$ cat config.mk
export PLATFORM = ihp-sg13g2
export DESIGN_NAME = uart_rx_flat
export DESIGN_NICKNAME = d
export VERILOG_FILES = /design/src/rtl/uart_rx_if.sv /design/src/rtl/uart_rx.sv /design/src/flat_wrapper.sv
export SDC_FILE = /design/constraint.sdc
export NUM_CORES = 1
export LEC_CHECK = 0
export BUFFER_PORTS_ARGS = -buffer_cell sg13g2_buf_2
export CAP_MARGIN = 20
export CORE_MARGIN = 20
export CORE_UTILIZATION = 55
export CTS_CLUSTER_SIZE = 4
export DETAILED_ROUTE_END_ITERATION = 7
export PLACE_DENSITY = 0.74
export SYNTH_ARGS = -nofsm -noshare
export SYNTH_HDL_FRONTEND = slang
export SYNTH_SLANG_ARGS = --single-unit
$ cat constraint.sdc
create_clock -name clk -period 3.2 [get_ports clk]
set_input_delay 0.16 -clock clk [delete_from_list [all_inputs] [get_ports clk]]
set_output_delay 0.16 -clock clk [all_outputs]
set_load 0.02 [all_outputs]
$ cat src/rtl/uart_rx_if.sv
// Receive-side signal bundle between the serial pin and the byte consumer.
interface uart_rx_if;
    logic       data_in;
    logic [7:0] data_out;
    logic       rx_done;
    logic       rx_busy;
    logic       frame_err;

    // Receiver side: consumes the serial line, produces the byte and status.
    modport master (
        input  data_in,
        output data_out,
        output rx_done,
        output rx_busy,
        output frame_err
    );

    // Line driver / byte consumer side.
    modport slave (
        output data_in,
        input  data_out,
        input  rx_done,
        input  rx_busy,
        input  frame_err
    );
endinterface

$ cat src/rtl/uart_rx.sv
// 8N1 UART receiver, LSB first, idle-high line.
// The line is oversampled 16x per bit, and every bit is sampled at mid-bit.
// A low stop bit raises frame_err. The receiver then waits for the line to go
// high again before it will accept another start bit.
module uart_rx #(
    parameter int unsigned CLK_FRQ    = 50000000,
    parameter int unsigned BAUD_RATE  = 115200,
    parameter int unsigned OVERSAMPLE = 16
) (
    input  logic      clk,
    input  logic      areset,
    uart_rx_if.master bus
);

    localparam int unsigned OS_DIV = CLK_FRQ / (BAUD_RATE * OVERSAMPLE);
    localparam int unsigned DIV_W  = (OS_DIV > 1) ? $clog2(OS_DIV) : 1;
    localparam int unsigned S_W    = 4;
    localparam int unsigned B_W    = 3;
    localparam int unsigned DATA_W = 8;

    localparam logic [DIV_W-1:0] DIV_LAST = DIV_W'(OS_DIV - 1);
    localparam logic [S_W-1:0]   S_MID    = S_W'(OVERSAMPLE / 2 - 1);
    localparam logic [S_W-1:0]   S_LAST   = S_W'(OVERSAMPLE - 1);
    localparam logic [B_W-1:0]   B_LAST   = B_W'(DATA_W - 1);

    typedef enum logic [2:0] {
        IDLE       = 3'd0,
        START      = 3'd1,
        DATA       = 3'd2,
        STOP       = 3'd3,
        BREAK_WAIT = 3'd4
    } state_e;

    state_e              state_q, state_d;
    logic                sync1_q;
    logic                rx_s_q;
    logic [DIV_W-1:0]    div_q, div_d;
    logic [S_W-1:0]      s_cnt_q, s_cnt_d;
    logic [B_W-1:0]      b_cnt_q, b_cnt_d;
    logic [DATA_W-1:0]   shift_q, shift_d;
    logic [DATA_W-1:0]   data_out_q, data_out_d;
    logic                rx_done_q, rx_done_d;
    logic                rx_busy_q, rx_busy_d;
    logic                frame_err_q, frame_err_d;
    logic                tick_c;

    // Oversample tick: one clk per wrap of the free-running divider.
    assign tick_c = (div_q == DIV_LAST);

    // Next-state logic for the divider, the framing FSM and the registered outputs.
    always_comb begin
        div_d       = tick_c ? '0 : div_q + DIV_W'(1);
        state_d     = state_q;
        s_cnt_d     = s_cnt_q;
        b_cnt_d     = b_cnt_q;
        shift_d     = shift_q;
        data_out_d  = data_out_q;
        rx_done_d   = 1'b0;
        frame_err_d = 1'b0;
        rx_busy_d   = rx_busy_q;

        case (state_q)
            IDLE: begin
                rx_busy_d = 1'b0;
                if (tick_c && !rx_s_q) begin
                    state_d   = START;
                    s_cnt_d   = '0;
                    rx_busy_d = 1'b1;
                end
            end
            START: begin
                if (tick_c) begin
                    if (s_cnt_q == S_MID) begin
                        if (!rx_s_q) begin
                            state_d = DATA;
                            s_cnt_d = '0;
                            b_cnt_d = '0;
                        end else begin
                            // Line went back high before mid start bit: treat it as a glitch.
                            state_d   = IDLE;
                            rx_busy_d = 1'b0;
                        end
                    end else begin
                        s_cnt_d = s_cnt_q + S_W'(1);
                    end
                end
            end
            DATA: begin
                if (tick_c) begin
                    s_cnt_d = (s_cnt_q == S_LAST) ? '0 : s_cnt_q + S_W'(1);
                    if (s_cnt_q == S_LAST) begin
                        shift_d = {rx_s_q, shift_q[DATA_W-1:1]};
                        if (b_cnt_q == B_LAST) begin
                            state_d = STOP;
                        end else begin
                            b_cnt_d = b_cnt_q + B_W'(1);
                        end
                    end
                end
            end
            STOP: begin
                if (tick_c) begin
                    s_cnt_d = (s_cnt_q == S_LAST) ? '0 : s_cnt_q + S_W'(1);
                    if (s_cnt_q == S_LAST) begin
                        if (rx_s_q) begin
                            data_out_d = shift_q;
                            rx_done_d  = 1'b1;
                            rx_busy_d  = 1'b0;
                            state_d    = IDLE;
                        end else begin
                            frame_err_d = 1'b1;
                            state_d     = BREAK_WAIT;
                        end
                    end
                end
            end
            BREAK_WAIT: begin
                // A held-low line must not be taken as a new start bit.
                if (tick_c && rx_s_q) begin
                    state_d   = IDLE;
                    rx_busy_d = 1'b0;
                end
            end
            default: begin
                state_d   = IDLE;
                s_cnt_d   = '0;
                b_cnt_d   = '0;
                rx_busy_d = 1'b0;
            end
        endcase
    end

    // State, synchronizer and output registers.
    always_ff @(posedge clk or posedge areset) begin
        if (areset) begin
            state_q     <= IDLE;
            sync1_q     <= 1'b1;
            rx_s_q      <= 1'b1;
            div_q       <= '0;
            s_cnt_q     <= '0;
            b_cnt_q     <= '0;
            shift_q     <= '0;
            data_out_q  <= '0;
            rx_done_q   <= 1'b0;
            rx_busy_q   <= 1'b0;
            frame_err_q <= 1'b0;
        end else begin
            state_q     <= state_d;
            sync1_q     <= bus.data_in;
            rx_s_q      <= sync1_q;
            div_q       <= div_d;
            s_cnt_q     <= s_cnt_d;
            b_cnt_q     <= b_cnt_d;
            shift_q     <= shift_d;
            data_out_q  <= data_out_d;
            rx_done_q   <= rx_done_d;
            rx_busy_q   <= rx_busy_d;
            frame_err_q <= frame_err_d;
        end
    end

    assign bus.data_out  = data_out_q;
    assign bus.rx_done   = rx_done_q;
    assign bus.rx_busy   = rx_busy_q;
    assign bus.frame_err = frame_err_q;

endmodule

$ cat src/flat_wrapper.sv
// flat-port wrapper written by rule: the top's interface ports become plain ports
module uart_rx_flat 
#(
    parameter int unsigned CLK_FRQ    = 50000000,
    parameter int unsigned BAUD_RATE  = 115200,
    parameter int unsigned OVERSAMPLE = 16
)
  (clk, areset, bus_data_in, bus_data_out, bus_rx_done, bus_rx_busy, bus_frame_err);
  uart_rx_if bus_i ();
  input  logic clk;
  input  logic areset;
  input wire logic [$bits(bus_i.data_in)-1:0] bus_data_in;
  output wire logic [$bits(bus_i.data_out)-1:0] bus_data_out;
  output wire logic [$bits(bus_i.rx_done)-1:0] bus_rx_done;
  output wire logic [$bits(bus_i.rx_busy)-1:0] bus_rx_busy;
  output wire logic [$bits(bus_i.frame_err)-1:0] bus_frame_err;
  assign bus_i.data_in = bus_data_in;
  assign bus_data_out = bus_i.data_out;
  assign bus_rx_done = bus_i.rx_done;
  assign bus_rx_busy = bus_i.rx_busy;
  assign bus_frame_err = bus_i.frame_err;
  uart_rx #(.CLK_FRQ(CLK_FRQ), .BAUD_RATE(BAUD_RATE), .OVERSAMPLE(OVERSAMPLE)) u_core (.clk(clk), .areset(areset), .bus(bus_i));
endmodule
$ cat ihp-sg13g2_excerpts/config.mk
# From ihp-sg13g2/config.mk (excerpt)
# The design's config.mk overrides what is set with ?=.
export DONT_USE_CELLS += \
sg13g2_lgcp_1 \
sg13g2_sighold \
sg13g2_slgcp_1 \
sg13g2_dfrbp_2
export IO_PLACER_V ?= Metal2
export IO_PLACER_H ?= Metal3
export CORE_MARGIN ?= 17.5
export PLACE_DENSITY ?= 0.65
export MIN_ROUTING_LAYER    ?= Metal2
export MAX_ROUTING_LAYER    ?= Metal5
$ cat ihp-sg13g2_excerpts/tech.lef
# From ihp-sg13g2/lef/sg13g2_tech.lef (excerpt)
LAYER Metal2
  TYPE ROUTING ;
  DIRECTION VERTICAL ;
  PITCH 0.48 ;
  WIDTH 0.20 ;
END Metal2
LAYER Metal3
  TYPE ROUTING ;
  DIRECTION HORIZONTAL ;
  PITCH 0.42 ;
  WIDTH 0.20 ;
END Metal3
LAYER Metal4
  TYPE ROUTING ;
  DIRECTION VERTICAL ;
  PITCH 0.48 ;
  WIDTH 0.20 ;
END Metal4
LAYER Metal5
  TYPE ROUTING ;
  DIRECTION HORIZONTAL ;
  PITCH 0.42 ;
  WIDTH 0.20 ;
END Metal5
# From ihp-sg13g2/lef/sg13g2_stdcell.lef (excerpt)
SITE CoreSite
  CLASS CORE ;
  SIZE 0.48 BY 3.78 ;
END CoreSite
$ cat ihp-sg13g2_excerpts/setRC.tcl
# From ihp-sg13g2/setRC.tcl (excerpt)
# kohm/um and pF/um, for estimates until the routed wires are extracted.
set_layer_rc -layer Metal2 -resistance 2.53519E-03 -capacitance 1.69121E-04
set_layer_rc -layer Metal3 -resistance 1.54329E-03 -capacitance 1.82832E-04
set_layer_rc -layer Metal4 -resistance 6.31424E-04 -capacitance 1.66454E-04
set_layer_rc -layer Metal5 -resistance 6.84051E-04 -capacitance 8.57431E-05
set_wire_rc -signal -resistance 2.07259E-03 -capacitance 1.73072E-04
set_wire_rc -clock -resistance 2.48603E-03 -capacitance 1.44812E-04
$ cat ihp-sg13g2_excerpts/cells.lib
/* Excerpt of the cell library that the flow read, with its values unchanged. It holds, for a
   selection of cell families, the type with the most total area after synthesis of the first run.
   It also covers part of the worst setup path after layout of the first run. Some of that path's
   arcs have their delay table, with only the index points near the path's slews and loads. Of an
   arc's conditions, only those that set its delay on the path are kept. The other tables are
   samples, cut to their first index points. Everything else is left out. */
/* ihp-sg13g2/lib/sg13g2_stdcell_typ_1p20V_25C.lib */
library (sg13g2_stdcell_typ_1p20V_25C) {
  delay_model : table_lookup;
  capacitive_load_unit (1,pf);
  leakage_power_unit : "1pW";
  time_unit : "1ns";
  voltage_unit : "1V";
  input_threshold_pct_fall : 50;
  input_threshold_pct_rise : 50;
  nom_temperature : 25;
  nom_voltage : 1.2;
  output_threshold_pct_fall : 50;
  output_threshold_pct_rise : 50;
  slew_lower_threshold_pct_fall : 20;
  slew_lower_threshold_pct_rise : 20;
  slew_upper_threshold_pct_fall : 80;
  slew_upper_threshold_pct_rise : 80;
  operating_conditions (sg13g2_stdcell_typ_1p20V_25C) {
    process : 1;
    temperature : 25;
    voltage : 1.2;
  }
  power_lut_template (POWER_7x7ds1) {
    variable_1 : input_transition_time;
    variable_2 : total_output_net_capacitance;
  }
  lu_table_template (TIMING_DELAY_7x7ds1) {
    variable_1 : input_net_transition;
    variable_2 : total_output_net_capacitance;
  }
  power_lut_template (passive_POWER_7x1ds1) {
    variable_1 : input_transition_time;
  }
  cell (sg13g2_buf_1) {
    area : 7.2576;
    pin (X) {
      direction : "output";
      function : "A";
      timing () {
        related_pin : "A";
        timing_sense : positive_unate;
        timing_type : combinational;
        cell_rise (TIMING_DELAY_7x7ds1) {
          index_1 ("0.0966, 0.174, 0.3294");
          index_2 ("0.039, 0.0648");
          values ( \
            "0.192875, 0.26469", \
            "0.214343, 0.286279", \
            "0.246186, 0.317797" \
          );
        }
      }
    }
    pin (A) {
      direction : "input";
      capacitance : 0.00226339;
    }
  }
  cell (sg13g2_dfrbpq_1) {
    area : 48.9888;
    cell_leakage_power : 510.516;
    pin (Q) {
      direction : "output";
      function : "IQ";
      timing () {
        related_pin : "CLK";
        timing_sense : non_unate;
        timing_type : rising_edge;
        cell_fall (TIMING_DELAY_7x7ds1) {
          index_1 ("0.0186, 0.0966, 0.174");
          index_2 ("0.001, 0.0234, 0.039");
          values ( \
            "0.154285, 0.209118, 0.243731", \
            "0.191894, 0.246853, 0.281603", \
            "0.217177, 0.272107, 0.306819" \
          );
        }
      }
    }
    pin (CLK) {
      direction : "input";
      capacitance : 0.00276968;
      internal_power () {
        rise_power (passive_POWER_7x1ds1) {
          index_1 ("0.0186, 0.0966");
          values ( \
            "0.0110468, 0.0106605" \
          );
        }
      }
    }
    pin (D) {
      direction : "input";
      capacitance : 0.00141962;
    }
    pin (RESET_B) {
      direction : "input";
      capacitance : 0.00508666;
    }
    ff (IQ,IQN) {
      clear : "RESET_B'";
      clocked_on : "CLK";
      next_state : "D";
    }
  }
  cell (sg13g2_mux2_1) {
    area : 18.144;
    cell_leakage_power : 246.339;
    pin (X) {
      direction : "output";
      function : "(!S*A0)+(S*A1)";
      timing () {
        related_pin : "S";
        timing_sense : negative_unate;
        timing_type : combinational;
        when : "(A0 * !A1)";
        cell_fall (TIMING_DELAY_7x7ds1) {
          index_1 ("0.0966, 0.174");
          index_2 ("0.001, 0.0234");
          values ( \
            "0.171992, 0.237997", \
            "0.193266, 0.259153" \
          );
        }
      }
      internal_power () {
        related_pin : "S";
        rise_power (POWER_7x7ds1) {
          index_1 ("0.0186, 0.0966");
          index_2 ("0.001, 0.0234, 0.039");
          values ( \
            "0.00907677, 0.00945737, 0.00948487", \
            "0.00898543, 0.00934673, 0.00940513" \
          );
        }
      }
    }
    pin (A0) {
      direction : "input";
      capacitance : 0.00278055;
    }
    pin (A1) {
      direction : "input";
      capacitance : 0.00288461;
    }
    pin (S) {
      direction : "input";
      capacitance : 0.00505031;
    }
  }
  cell (sg13g2_nand2b_2) {
    area : 14.5152;
    pin (Y) {
      direction : "output";
      function : "!(!A_N*B)";
      timing () {
        related_pin : "A_N";
        timing_sense : positive_unate;
        timing_type : combinational;
        cell_fall (TIMING_DELAY_7x7ds1) {
          index_1 ("0.0186, 0.0966");
          index_2 ("0.001, 0.0468, 0.078");
          values ( \
            "0.0842136, 0.188233, 0.254974", \
            "0.122387, 0.226631, 0.293458" \
          );
        }
      }
    }
    pin (A_N) {
      direction : "input";
      capacitance : 0.00219968;
    }
    pin (B) {
      direction : "input";
      capacitance : 0.00561566;
    }
  }
  cell (sg13g2_nand3_1) {
    area : 9.072;
    cell_leakage_power : 87.1848;
    pin (Y) {
      direction : "output";
      function : "!(A*B*C)";
    }
    pin (A) {
      direction : "input";
      capacitance : 0.00287977;
    }
    pin (B) {
      direction : "input";
      capacitance : 0.00300949;
    }
    pin (C) {
      direction : "input";
      capacitance : 0.00297917;
    }
  }
  cell (sg13g2_nor2_1) {
    area : 7.2576;
    cell_leakage_power : 82.9235;
    pin (Y) {
      direction : "output";
      function : "!(A+B)";
    }
    pin (A) {
      direction : "input";
      capacitance : 0.00304068;
    }
    pin (B) {
      direction : "input";
      capacitance : 0.00291906;
    }
  }
  cell (sg13g2_o21ai_1) {
    area : 9.072;
    cell_leakage_power : 126.64;
    pin (Y) {
      direction : "output";
      function : "!((A1+A2)*B1)";
    }
    pin (A1) {
      direction : "input";
      capacitance : 0.00337155;
    }
    pin (A2) {
      direction : "input";
      capacitance : 0.0033406;
    }
    pin (B1) {
      direction : "input";
      capacitance : 0.00320963;
    }
  }
  cell (sg13g2_or4_1) {
    area : 14.5152;
    pin (X) {
      direction : "output";
      function : "(A+B+C+D)";
      timing () {
        related_pin : "B";
        timing_sense : positive_unate;
        timing_type : combinational;
        cell_fall (TIMING_DELAY_7x7ds1) {
          index_1 ("0.0966, 0.174");
          index_2 ("0.001, 0.0234");
          values ( \
            "0.207851, 0.294941", \
            "0.227657, 0.315357" \
          );
        }
      }
    }
    pin (A) {
      direction : "input";
      capacitance : 0.00258785;
    }
    pin (B) {
      direction : "input";
      capacitance : 0.00249715;
    }
    pin (C) {
      direction : "input";
      capacitance : 0.00246439;
    }
    pin (D) {
      direction : "input";
      capacitance : 0.00238229;
    }
  }
}
Yosys cells after proc, flatten, opt, wreduce, memory -nomap -nowiden
Index checks and enable logic that the tools add are counted.
Cells by class
  add/sub/neg operators: 3
  equal/unequal tests: 21
  muxes and demuxes: 43
  bitwise operators: 3
  reductions and logical operators: 12
Operator list (count)
  two-way mux 3 bit: 16
  two-way mux 4 bit: 6
  inequality test 2 x 1 -> 1 bit (second input constant): 10
  one-hot mux 4 bit (4 select lines): 1
  two-way mux 1 bit: 15
  one-hot mux 3 bit (5 select lines): 1
  one-hot mux 3 bit (3 select lines): 1
  AND reduction 9 bit: 1
  AND reduction 7 bit: 1
  equality test 3 x 2 -> 1 bit (second input constant): 2
  equality test 3 bit (second input constant): 2
  AND reduction 6 bit: 1
  adder 5 x 1 -> 5 bit (second input constant): 1
  equality test 5 bit (second input constant): 1
  two-way mux 5 bit: 1
  one-hot mux 1 bit (5 select lines): 1
  AND reduction 5 bit: 1
  adder 4 x 1 -> 4 bit (second input constant): 1
  equality test 4 x 3 -> 1 bit (second input constant): 1
  equality test 4 bit (second input constant): 1
  inequality test 2 bit (second input constant): 2
  AND reduction 4 bit: 1
  adder 3 x 1 -> 3 bit (second input constant): 1
  equality test 3 x 1 -> 1 bit (second input constant): 1
  other kinds (9): 12
Word-level totals
  bits in registers: 36
  bits of input ports: 3
  output and inout port bits: 11
  logic and storage cells: 93

Depth between registers and ports, before layout
Gate-level depths: netlist of the first run.
  depth after elaboration: 5
  gate-level depth with buffers: 6
  depth with buffers taken out: 5

Least setup slack after synthesis of the first run
Ideal clock, no wire load.
  kind: flip-flop to flip-flop
  start: register u_core.div_q[2]
  end: register u_core.state_q[1]
  library setup time: 0.122 ns
  arrival: 1.063 ns
  required time: 3.078 ns
  setup slack: 2.015 ns
  stages on the path, launching flop included: 6
  path buffers: 0
  clock period less this slack: 1.185 ns
  cell sequence: dfrbpq_1 -> nand2b_2 -> nor4_2 -> a21oi_1 -> nor4_1 -> mux2_1
Between the ends
  cells in the longest elaborated chain, start to end: 4
  elaborated cells on any way between the ends: 9
  classes of those cells: 6 x eq/ne; 3 x reduce/logical
Ends and longest elaborated chain
  start, declared: RTL line uart_rx.sv:37  | logic [DIV_W-1:0] div_q, div_d;
  start signal, assigned: RTL line uart_rx.sv:151  | div_q <= div_d;
  equality test 5 bit *: RTL line uart_rx.sv:48  | assign tick_c = (div_q == DIV_LAST);
  logical AND 1 bit, on equally long branches: RTL line uart_rx.sv:119, uart_rx.sv:65
  inequality test 2 x 1 -> 1 bit (no source line)
  AND reduction 9 bit (no source line) *
  end signal, assigned: RTL line uart_rx.sv:148  | state_q <= state_d;
  end, declared: RTL line uart_rx.sv:34  | state_e state_q, state_d;
Every way passes the cells marked *; elsewhere a longest branch is shown, timed or not.
A chain may end at the register's enable or synchronous reset.

Final worst setup path of the first run
  start: register u_core.div_q[2]
  end: register u_core.data_out_q[5] (netlist: u_core.bus.data_out[5])
Between the ends
  cells in the longest elaborated chain, start to end: 2
Ends and longest elaborated chain
  equality test 5 bit: RTL line uart_rx.sv:48
  AND reduction 4 bit (no source line)
  end signal, assigned: RTL line uart_rx.sv:155  | data_out_q <= data_out_d;
  end, declared: RTL line uart_rx.sv:41  | logic [DATA_W-1:0] data_out_q, data_out_d;
No other way between the ends.

Use of the excerpt's cells after synthesis of the first run
Cells by type
  dfrbpq_1: count 36, area 1763.6 um2
  mux2_1: count 19, area 344.7 um2
  nand3_1: count 9, area 81.6 um2
  o21ai_1: count 9, area 81.6 um2
  nor2_1: count 11, area 79.8 um2
  buf_1: count 5, area 36.3 um2
  or4_1: count 2, area 29.0 um2
  nand2b_2: count 1, area 14.5 um2
  types not in the excerpt (21): count 77, area 756.5 um2
  total: count 169, area 3187.8 um2

Cell delays on the worst setup path of the routed design of the first run
Extracted parasitics: loads include the wires, and delays are computed at the effective capacitance, not at the whole load.
Start of the path
  kind: flip-flop to flip-flop
  clock arrival at the launching flip-flop: 0.2168 ns
Arc by arc
  dfrbpq_1: arc CLK -> Q, transitions rise -> fall, input wire delay 0.0000 ns, slew at the input 0.0387 ns, fanout 6, load capacitance 0.0256 pF, arc delay 0.2236 ns, output arrival 0.4404 ns
  nand2b_2: arc A_N -> Y, transitions fall -> fall, input wire delay 0.0003 ns, slew at the input 0.0843 ns, fanout 7, load capacitance 0.0324 pF, arc delay 0.1877 ns, output arrival 0.6284 ns
  or4_1: arc B -> X, transitions fall -> fall, input wire delay 0.0002 ns, slew at the input 0.1133 ns, fanout 1, load capacitance 0.0040 pF, arc delay 0.2237 ns, output arrival 0.8523 ns
  nor4_1: arc C -> Y, transitions fall -> rise, input wire delay 0.0000 ns, slew at the input 0.0455 ns, fanout 3, load capacitance 0.0165 pF, arc delay 0.2904 ns, output arrival 1.1428 ns
  buf_1: arc A -> X, transitions rise -> rise, input wire delay 0.0002 ns, slew at the input 0.3226 ns, fanout 7, load capacitance 0.0402 pF, arc delay 0.2480 ns, output arrival 1.3910 ns
  mux2_1: arc S -> X, transitions rise -> fall, input wire delay 0.0003 ns, slew at the input 0.1699 ns, fanout 1, load capacitance 0.0046 pF, arc delay 0.2029 ns, output arrival 1.5942 ns
At the end point
  arrival: 1.5942 ns
  required time: 3.3026 ns
  setup slack: 1.7084 ns

==> impl_metrics.py, run 1 <==
metrics = {
    "timing": {
        "maxSlewViolCount": 0,
        "max_freq_ghz": 0.670,
        "fin_crit_sh": 0.466,
        "fin_hold_ws_ns": 0.0455,
        "finalSetupViolCount": 0,
        "fin_crit_ns": 1.49,
        "setup-tns-final_ns": 0,
        "skew_ns": 0.00392,
        "hold_viol_final": 0,
        "grt_setup_unrepaired": "false",
        "tightest_slew_ns": 0.356,
        "maxSlewHeadroom": 0.858,
        "drv_fanout": 0,
        "setup_ws_ns": 1.71,
    },
    "global_routing": {
        "antenna_found_initial": 0,
        "use_metal2": 0.133,
        "grt_use_metal4": 0,
        "grt_pass1_vias": 1353,
        "overflow": 0,
        "grt_max_degree": 9,
        "gr-max-usage-layer": "Metal2",
        "grt_pass1_wl_um": 7980,
        "metal3_usage": 0.0807,
        "track_usage": 0.0517,
    },
    "placed_design": {
        "dp_hpwl_um": 3620,
        "dp.cells": 188,
        "portBuffers": 13,
        "place_ws_ns": 1.69,
        "place_congestion": 0.524,
    },
    "critical_path": {
        "worstSetupEndpointType": "flip-flop",
        "timing.rr.end": "u_core.bus.data_out[5]$_DFFE_PP0P_",
        "r2r-start": "u_core.div_q[2]$_DFF_PP0_",
        "worst_ep_arrival_time_ns": 1.59,
        "start_kind": "flip-flop",
        "crit_type": "flip-flop to flip-flop",
        "r2r_setup_slack_ns": 1.71,
        "required_ns": 3.30,
        "reg2reg_depth": 5,
        "cp_max_fo": 7,
    },
    "detailed_routing": {
        "routed_wl_um": 4640,
        "drtAntennaViolNets": 0,
        "first_pass_iters": 4,
        "drc": 0,
        "vias": 1280,
        "viasPerCell": 6.37,
        "drt_iter0_drc": 83,
        "routedWlPerCell_um": 23.1,
    },
    "clock_network": {
        "hold_buffers": 0,
        "htreeDepth": 3,
        "cts_sinks": 36,
        "cts_setup_buffers": 0,
        "clk_pin_slew_ns": 0.04,
        "clk_path_buf_depth": 2,
        "clkLatencyLatePin_ns": 0.22,
        "numCtsBuffers": 9,
        "cts_tree": "done",
        "cts_root_buf": "buf_4",
        "ctsResizeCount": 0,
    },
    "worst_hold_path": {
        "worst_hold_startpoint": "bus_data_in",
        "hold_end": "u_core.sync1_q$_DFF_PP1_",
        "whs_path_depth": 2,
        "min_path_type": "input port to flip-flop",
    },
    "die": {
        "nWellTaps": 0,
        "dieArea_mm2": 0.0135,
        "rows": 19,
        "fp.dieH_um": 116,
        "initial_core_util": 0.585,
        "io_pins": 14,
        "die_width_um": 116,
        "coreArea_mm2": 0.00545,
    },
    "final_layout": {
        "layoutNonFillerInstCount": 201,
        "final_cell_mix": "dfrbpq_1, mux2_1, inv_1, buf_2, buf_1",
        "diodes": 0,
        "syn_to_final_growth_pct": 9.56,
        "final_common_cell": "dfrbpq_1",
        "layout-drive-gt1-share": 0.134,
        "nets": 202,
    },
    "synth": {
        "syn_inst": 169,
        "syn_nets": 172,
        "avgSynthCellArea_um2": 18.9,
        "synthDistinctLibCells": 29,
        "ys_warn_count": 1,
        "ys_ff_latch": 36,
        "seq_area_frac_synth": 0.553,
        "netlist_area_mm2": 0.00319,
    },
    "power": {
        "ir_worst_vdd_mv": 1.09,
        "leakage_nw": 137,
        "power_per_cell_area_mw_per_mm2": 237,
        "power_mw": 0.828,
    },
    "status": {
        "status": "complete, no violations",
    },
    "flow_run": {
        "drv_cap": 0,
    },
}
synth_stat cells:
cell	number	share of area
nor3_2	2	0.010
a221oi_1	2	0.0091
nor2_1	11	0.025
dfrbpq_1	36	0.55
o21ai_1	9	0.026
nor4_2	1	0.0068
xnor2_1	3	0.014
nand2b_2	1	0.0046
mux2_1	19	0.11
and2_1	3	0.0085
or4_1	2	0.0091
buf_2	1	0.0028
nor2b_1	5	0.014
nand3_1	9	0.026
a21oi_1	5	0.014
or2_1	1	0.0028
nand2b_1	7	0.020
nor4_1	7	0.024
inv_1	10	0.017
and3_1	1	0.0040
buf_1	5	0.011
a22oi_1	3	0.010
nor3_1	5	0.014
nand2_1	10	0.023
buf_4	1	0.0046
a21o_1	5	0.020
nand3b_1	2	0.0080
nand4_1	2	0.0068
nand2_2	1	0.0034
cell type report:
| cell class | instances | area [µm²] |
|---|---|---|
| clock buffer | 9 | 131 |
| clock inverter | 4 | 21.8 |
| multi-input combinational | 116 | 1310 |
| inverter | 10 | 54.4 |
| fill | 287 | 1950 |
| timing repair buffer | 26 | 212 |
| sequential | 36 | 1760 |
power by group:
group,switching (mW),internal [mW]
Clock,0.0981,0.107
Sequential,0.00139,0.603
Combinational,0.0127,0.00629
cells by family after synthesis:
| group | Yosys count | synth area share |
|---|---|---|
| buffers and inverters | 17 | 0.0359 |
| AO/OA/AOI/OAI | 24 | 0.0791 |
| AND/OR/NAND/NOR | 70 | 0.210 |
| flip-flops | 36 | 0.553 |
| XOR/XNOR | 3 | 0.0137 |
| multiplexers | 19 | 0.108 |
registers in the layout (all words and copies together) (netlist names):
signal,cells
u_core.s_cnt_q,4
u_core.bus.data_out,8
u_core.b_cnt_q,3
u_core.div_q,5
u_core.bus.rx_busy,1
u_core.shift_q,8
u_core.state_q,3
u_core.bus.rx_done,1
u_core.bus.frame_err,1
u_core.rx_s_q,1
u_core.sync1_q,1
per-stage QoR:
stage | util | area [µm²]
5_1_grt | 0.641 | 3490
6_report | 0.641 | 3490
4_1_cts | 0.641 | 3490
3_5_place_dp | 0.613 | 3340
2_1_floorplan | - | 3190
3_3_place_gp | 0.613 | 3340
critical path, stage by stage, from the launching register on:
cell	delay (ns)
dfrbpq_1	0.22
nand2b_2	0.19
or4_1	0.22
nor4_1	0.29
buf_1	0.25
mux2_1	0.20
worst max-delay path by stage:
stage	slack [ns]	endpoint	cells past startpoint	from
after floorplan	2.02	u_core.state_q[1]$_DFFE_PP0P_	5	u_core.div_q[2]$_DFF_PP0_
after global placement	1.78	u_core.bus.data_out[5]$_DFFE_PP0P_	5	u_core.div_q[2]$_DFF_PP0_
after detailed placement	1.69	u_core.bus.data_out[5]$_DFFE_PP0P_	5	u_core.div_q[2]$_DFF_PP0_
after CTS	1.69	u_core.bus.data_out[5]$_DFFE_PP0P_	5	u_core.div_q[2]$_DFF_PP0_
after global routing	1.59	u_core.bus.data_out[5]$_DFFE_PP0P_	5	u_core.div_q[2]$_DFF_PP0_
final	1.71	u_core.bus.data_out[5]$_DFFE_PP0P_	5	u_core.div_q[2]$_DFF_PP0_
layer usage:
| layer | wire length [µm] | part of all wire |
|---|---|---|
| Metal5 | 0 | 0 |
| Metal4 | 27 | 0.0058 |
| Metal3 | 2060 | 0.44 |
| Metal2 | 2560 | 0.55 |
Power figures use the tool's default switching activity.
==> inputs of run 2 (changes only) <==
- CORE_UTILIZATION: 55 -> 53
- clock period: 3.2 -> 1.28 ns (I/O delays scaled with it)
==> run 2 against run 1 <==
- register-to-register slack worse by 1.7 ns
- global-route usage is 0.052 points higher
- clock-buffer cell count stayed put
- sequential share of layout area is 2.9 points lower
- non-clock buffer count is 17 higher
- maximum frequency is 21% higher
- die area is 2.5% higher
- combinational power grew to 2.9 times the previous value
- via count is 8.3% higher
- sequential power is 150% higher
- critical endpoint is now u_core.state_q[0]$_DFFE_PP0P_
==> impl_metrics.py, run 2 (synthesis results as in run 1) <==
metrics = {
    "status": {
        "status": "complete, no violations",
    },
    "power": {
        "combPwrFrac": 0.026,
        "p_seq_frac": 0.720,
        "netSwitchingPower_mw": 0.304,
        "power_per_cell_area_mw_per_mm2": 565,
        "p_int_mw": 1.79,
        "ir_worst_vdd_mv": 5.50,
        "leakage_nw": 136,
        "swShare": 0.145,
        "p_clk_frac": 0.254,
    },
    "critical_path": {
        "required_ns": 1.39,
        "worst_ep_arrival_time_ns": 1.34,
        "start_kind": "flip-flop",
        "crit_type": "flip-flop to flip-flop",
        "worstSetupEndpointType": "flip-flop",
        "cp_max_fo": 4,
        "r2r_setup_slack_ns": 0.05,
    },
    "timing": {
        "setup-tns-final_ns": 0,
        "skew_ns": 0.00880,
        "tightest_slew_ns": 0.253,
        "maxSlewViolCount": 0,
        "maxSlewHeadroom": 0.899,
        "fin_crit_ns": 1.23,
        "drv_fanout": 0,
        "grt_setup_unrepaired": "true",
        "hold_viol_final": 0,
        "max_freq_ghz": 0.814,
        "fin_crit_sh": 0.960,
        "setup_ws_ns": 0.0512,
        "finalSetupViolCount": 0,
    },
    "detailed_routing": {
        "routedWlPerCell_um": 24.3,
        "viasPerCell": 6.36,
        "routed_wl_um": 5300,
        "drt_iter0_drc": 38,
        "vias": 1386,
        "first_pass_iters": 4,
        "drtAntennaViolNets": 0,
        "drc": 0,
    },
    "clock_network": {
        "htreeDepth": 3,
        "clk_path_buf_depth": 2,
        "numCtsBuffers": 9,
        "clk_pin_slew_ns": 0.05,
        "cts_sinks": 36,
        "cts_root_buf": "buf_4",
        "cts_tree": "done",
        "clkLatencyLatePin_ns": 0.22,
    },
    "placed_design": {
        "place_ws_ns": 0.0711,
        "portBuffers": 13,
        "dp_hpwl_um": 3880,
        "dpl-instance-area_mm2": 0.00347,
        "place_congestion": 0.489,
    },
    "die": {
        "dieArea_mm2": 0.0138,
        "initial_core_util": 0.574,
        "io_pins": 14,
        "coreArea_mm2": 0.00555,
        "nWellTaps": 0,
        "die_width_um": 118,
        "rows": 19,
        "fp.dieH_um": 118,
    },
    "final_layout": {
        "layout-drive-gt1-share": 0.183,
        "final_area_mm2": 0.00371,
        "diodes": 0,
        "nets": 219,
        "fin_util": 0.669,
        "n_fill_cell": 263,
        "syn_to_final_growth_pct": 16.5,
        "final_cell_mix": "dfrbpq_1, buf_1, mux2_1, buf_2, inv_1",
        "final_common_cell": "dfrbpq_1",
    },
    "global_routing": {
        "grt_pass1_wl_um": 8170,
        "antenna_found_initial": 0,
        "grt_pass1_vias": 1356,
        "grt_max_degree": 9,
        "track_usage": 0.0523,
        "overflow": 0,
    },
    "flow_run": {
        "drv_cap": 0,
    },
    "worst_hold_path": {
        "min_path_type": "flip-flop to flip-flop",
    },
}
run 2: area by class of cell:
type | count | area [µm²] | area share
repair buffers | 43 | 392 | 0.106
clock buffers | 9 | 131 | 0.0352
flip-flops and latches | 36 | 1770 | 0.476
inverters | 10 | 54.4 | 0.0147
multi-input cells | 116 | 1350 | 0.363
clock inverters | 4 | 21.8 | 0.00586
run 2: timing repair:
action / in CTS / in global routing
endpoints found under the hold margin: 1 / 0
setup endpoints to repair: 0 / 20
hold buffers: 1 / 0
setup buffers: 0 / 3
gates resized for setup: 0 / 11
run 2: metal layers:
| metal | GRT usage | wire length (µm) |
|---|---|---|
| Metal5 | 0 | 0 |
| Metal4 | 0 | 107 |
| Metal3 | 0.0765 | 2200 |
| Metal2 | 0.141 | 2990 |
run 2: final timing paths:
kind / cells past startpoint / startpoint / end
worst max-delay path: 5 / u_core.s_cnt_q[2]$_DFFE_PP0P_ / u_core.state_q[0]$_DFFE_PP0P_
worst min-delay path: 0 / u_core.sync1_q$_DFF_PP1_ / u_core.rx_s_q$_DFF_PP1_
worst max register to register: 5 / u_core.s_cnt_q[2]$_DFFE_PP0P_ / u_core.state_q[0]$_DFFE_PP0P_
worst min register to register: 0 / u_core.sync1_q$_DFF_PP1_ / u_core.rx_s_q$_DFF_PP1_
max in group asynchronous: 4 / areset / u_core.shift_q[2]$_DFFE_PP0P_
min in group asynchronous: 3 / areset / u_core.shift_q[7]$_DFFE_PP0P_
run 2: critical path, cell delays in order, from the launching register on:
cell and delay (ns):
dfrbpq_1 0.19, nand3_1 0.13, nor4_2 0.23, a221oi_1 0.19, nor3_1 0.18, mux2_1 0.20
run 2: through the flow:
stage	hold slack (ns)	instances	power, mW
2_1_floorplan	0.115	169	1.56
3_3_place_gp	0.174	201	1.58
3_5_place_dp	0.180	201	1.58
4_1_cts	0.196	215	2.11
5_1_grt	0.208	218	2.15
6_report	0.196	218	2.10
run 2: power groups by stage:
stage          clock network (mW)  logic [mW]  registers (mW)
6_report                    0.533      0.0545            1.51
5_1_grt                     0.585      0.0595            1.51
4_1_cts                     0.547      0.0524            1.51
3_5_place_dp                    0      0.0503            1.53
3_3_place_gp                    0      0.0483            1.53
2_1_floorplan                   0      0.0334            1.53
==> inputs of run 3 (changes only) <==
- CORE_UTILIZATION: 53 -> 50
- GPL_TIMING_DRIVEN: default -> 0
- PLACE_DENSITY: 0.74 -> 0.83
==> run 3 against run 2 <==
- the run now ends with negative setup slack unresolved
- utilization decreased by 3.1 points
- via count is 7.8% higher
- first-iteration DRC count rose to 2.6 times the previous value
- largest cell class unchanged
- clock skew fell by 0.0011 ns
- setup slack worse by 0.056 ns
- sequential power about the same
- combinational power is 5.1% higher
- critical endpoint is now u_core.shift_q[2]$_DFFE_PP0P_
- power up 0.33%
- clock-buffer cell count unchanged
==> impl_metrics.py, run 3 (synthesis results as in run 1) <==
metrics = {
    "status": {
        "status": "finished, violations left",
        "violations": "negative setup slack",
    },
    "clock_network": {
        "clk_pin_slew_ns": 0.04,
        "numCtsBuffers": 9,
        "htreeDepth": 3,
        "clk_path_buf_depth": 2,
        "cts_sinks": 36,
        "cts_root_buf": "buf_4",
        "cts_tree": "done",
        "clkLatencyLatePin_ns": 0.23,
    },
    "critical_path": {
        "required_ns": 1.38,
        "start_kind": "flip-flop",
        "worst_ep_arrival_time_ns": 1.39,
        "worstSetupEndpointType": "flip-flop",
        "cp_max_fo": 8,
        "crit_type": "flip-flop to flip-flop",
    },
    "detailed_routing": {
        "viasPerCell": 6.58,
        "drt_iter0_drc": 97,
        "first_pass_iters": 4,
        "drtAntennaViolNets": 0,
        "routed_wl_um": 5700,
        "routedWlPerCell_um": 25.1,
        "vias": 1494,
        "drc": 0,
    },
    "die": {
        "coreArea_mm2": 0.00602,
        "die_width_um": 120,
        "fp.dieH_um": 120,
        "initial_core_util": 0.529,
        "nWellTaps": 0,
        "rows": 20,
        "io_pins": 14,
        "dieArea_mm2": 0.0144,
    },
    "power": {
        "leakage_nw": 161,
        "power_per_cell_area_mw_per_mm2": 548,
        "power_mw": 2.11,
        "ir_worst_vdd_mv": 3.34,
    },
    "global_routing": {
        "grt_pass1_vias": 1486,
        "grt_max_degree": 9,
        "overflow": 0,
        "track_usage": 0.0579,
        "grt_pass1_wl_um": 9030,
        "antenna_found_initial": 0,
    },
    "placed_design": {
        "place_congestion": 0.463,
        "dp_hpwl_um": 3700,
        "portBuffers": 13,
        "dpl-instance-area_mm2": 0.00341,
        "dp.cells": 196,
    },
    "timing": {
        "max_freq_ghz": 0.778,
        "drv_fanout": 0,
        "fin_crit_sh": 1.00,
        "fin_hold_ws_ns": 0.194,
        "fin_crit_ns": 1.28,
        "setup-tns-final_ns": -0.00470,
        "finalSetupViolCount": 1,
        "skew_ns": 0.00774,
        "maxSlewViolCount": 0,
        "hold_viol_final": 0,
        "grt_setup_unrepaired": "true",
        "setup_ws_ns": -0.00470,
        "tightest_slew_ns": 0.259,
        "maxSlewHeadroom": 0.897,
    },
    "final_layout": {
        "final_common_cell": "dfrbpq_1",
        "final_area_mm2": 0.00384,
        "layout-drive-gt1-share": 0.225,
        "diodes": 0,
        "syn_to_final_growth_pct": 20.5,
        "final_cell_mix": "dfrbpq_1, buf_1, mux2_1, buf_2, inv_1",
        "nets": 228,
        "n_fill_cell": 282,
        "layoutNonFillerInstCount": 227,
    },
    "worst_hold_path": {
        "min_path_type": "input port to async pin",
    },
    "flow_run": {
        "drv_cap": 0,
    },
}
## run 3: cell types whose count changed in the layout (fill, tap and decap cells not counted), moves of 2 or more
cell	change
nor4_1	-2
buf_2	+2
dfrbpq_1	-4
buf_1	+6
dfrbpq_2	+4
nor4_2	+2
buf_8	-2
buf_4	+2
## run 3: final cells by class
cell class / instances / area, µm² / share of cell area
timing repair buffer: 45 / 421 / 0.110
multi-input combinational: 116 / 1380 / 0.359
clock inverter: 4 / 21.8 / 0.00567
buffer: 7 / 59.9 / 0.0156
sequential: 36 / 1770 / 0.462
inverter: 10 / 54.4 / 0.0142
clock buffer: 9 / 131 / 0.0340
## run 3: worst paths after layout
check                                         startpoint                                 end  slack, ns  depth (start not counted)
max                        u_core.s_cnt_q[0]$_DFFE_PP0P_       u_core.shift_q[2]$_DFFE_PP0P_     -0.005                          6
min                                               areset       u_core.state_q[1]$_DFFE_PP0P_       0.19                          3
max reg2reg                u_core.s_cnt_q[0]$_DFFE_PP0P_       u_core.shift_q[2]$_DFFE_PP0P_     -0.005                          6
min reg2reg                     u_core.sync1_q$_DFF_PP1_             u_core.rx_s_q$_DFF_PP1_       0.20                          0
max in group asynchronous                         areset  u_core.bus.data_out[0]$_DFFE_PP0P_       0.67                          5
min in group clk                u_core.sync1_q$_DFF_PP1_             u_core.rx_s_q$_DFF_PP1_       0.20                          0
## run 3: layer usage
layer   part of all wire  routed length (µm)  track usage  up-vias
Metal5                 0                   0            0        -
Metal4             0.061                 347      0.00168        0
Metal3              0.40                2310       0.0814       65
Metal2              0.53                3040        0.159      691
Metal1                 -                   -            -      738
## run 3: repair_timing
| action | in CTS | in global routing |
|---|---|---|
| hold endpoints to repair | 1 | 0 |
| pin swaps | 6 | 5 |
| setup buffers | 11 | 6 |
| setup endpoints to repair | 23 | 21 |
| resized for setup | 9 | 16 |
| hold buffers | 1 | 0 |
## run 3: power by group
group          switching (mW)  internal (mW)  total, mW
clock                   0.269          0.267      0.536
combinational          0.0362         0.0211     0.0573
sequential            0.00412           1.51       1.51
total                   0.309           1.80       2.11
## run 3: stage by stage
stage	utilization	setup slack, ns
5_1_grt	0.638	-0.0748
3_3_place_gp	0.549	-0.114
6_report	0.638	-0.00470
4_1_cts	0.617	0.0000737
3_5_place_dp	0.566	-0.179
2_1_floorplan	-	0.0952
## run 3: critical path, stage by stage (launching register included)
cell	delay (ns)
dfrbpq_2	0.21
nand3_1	0.14
nor4_2	0.24
nand4_1	0.22
buf_4	0.14
buf_16	0.08
mux2_1	0.13
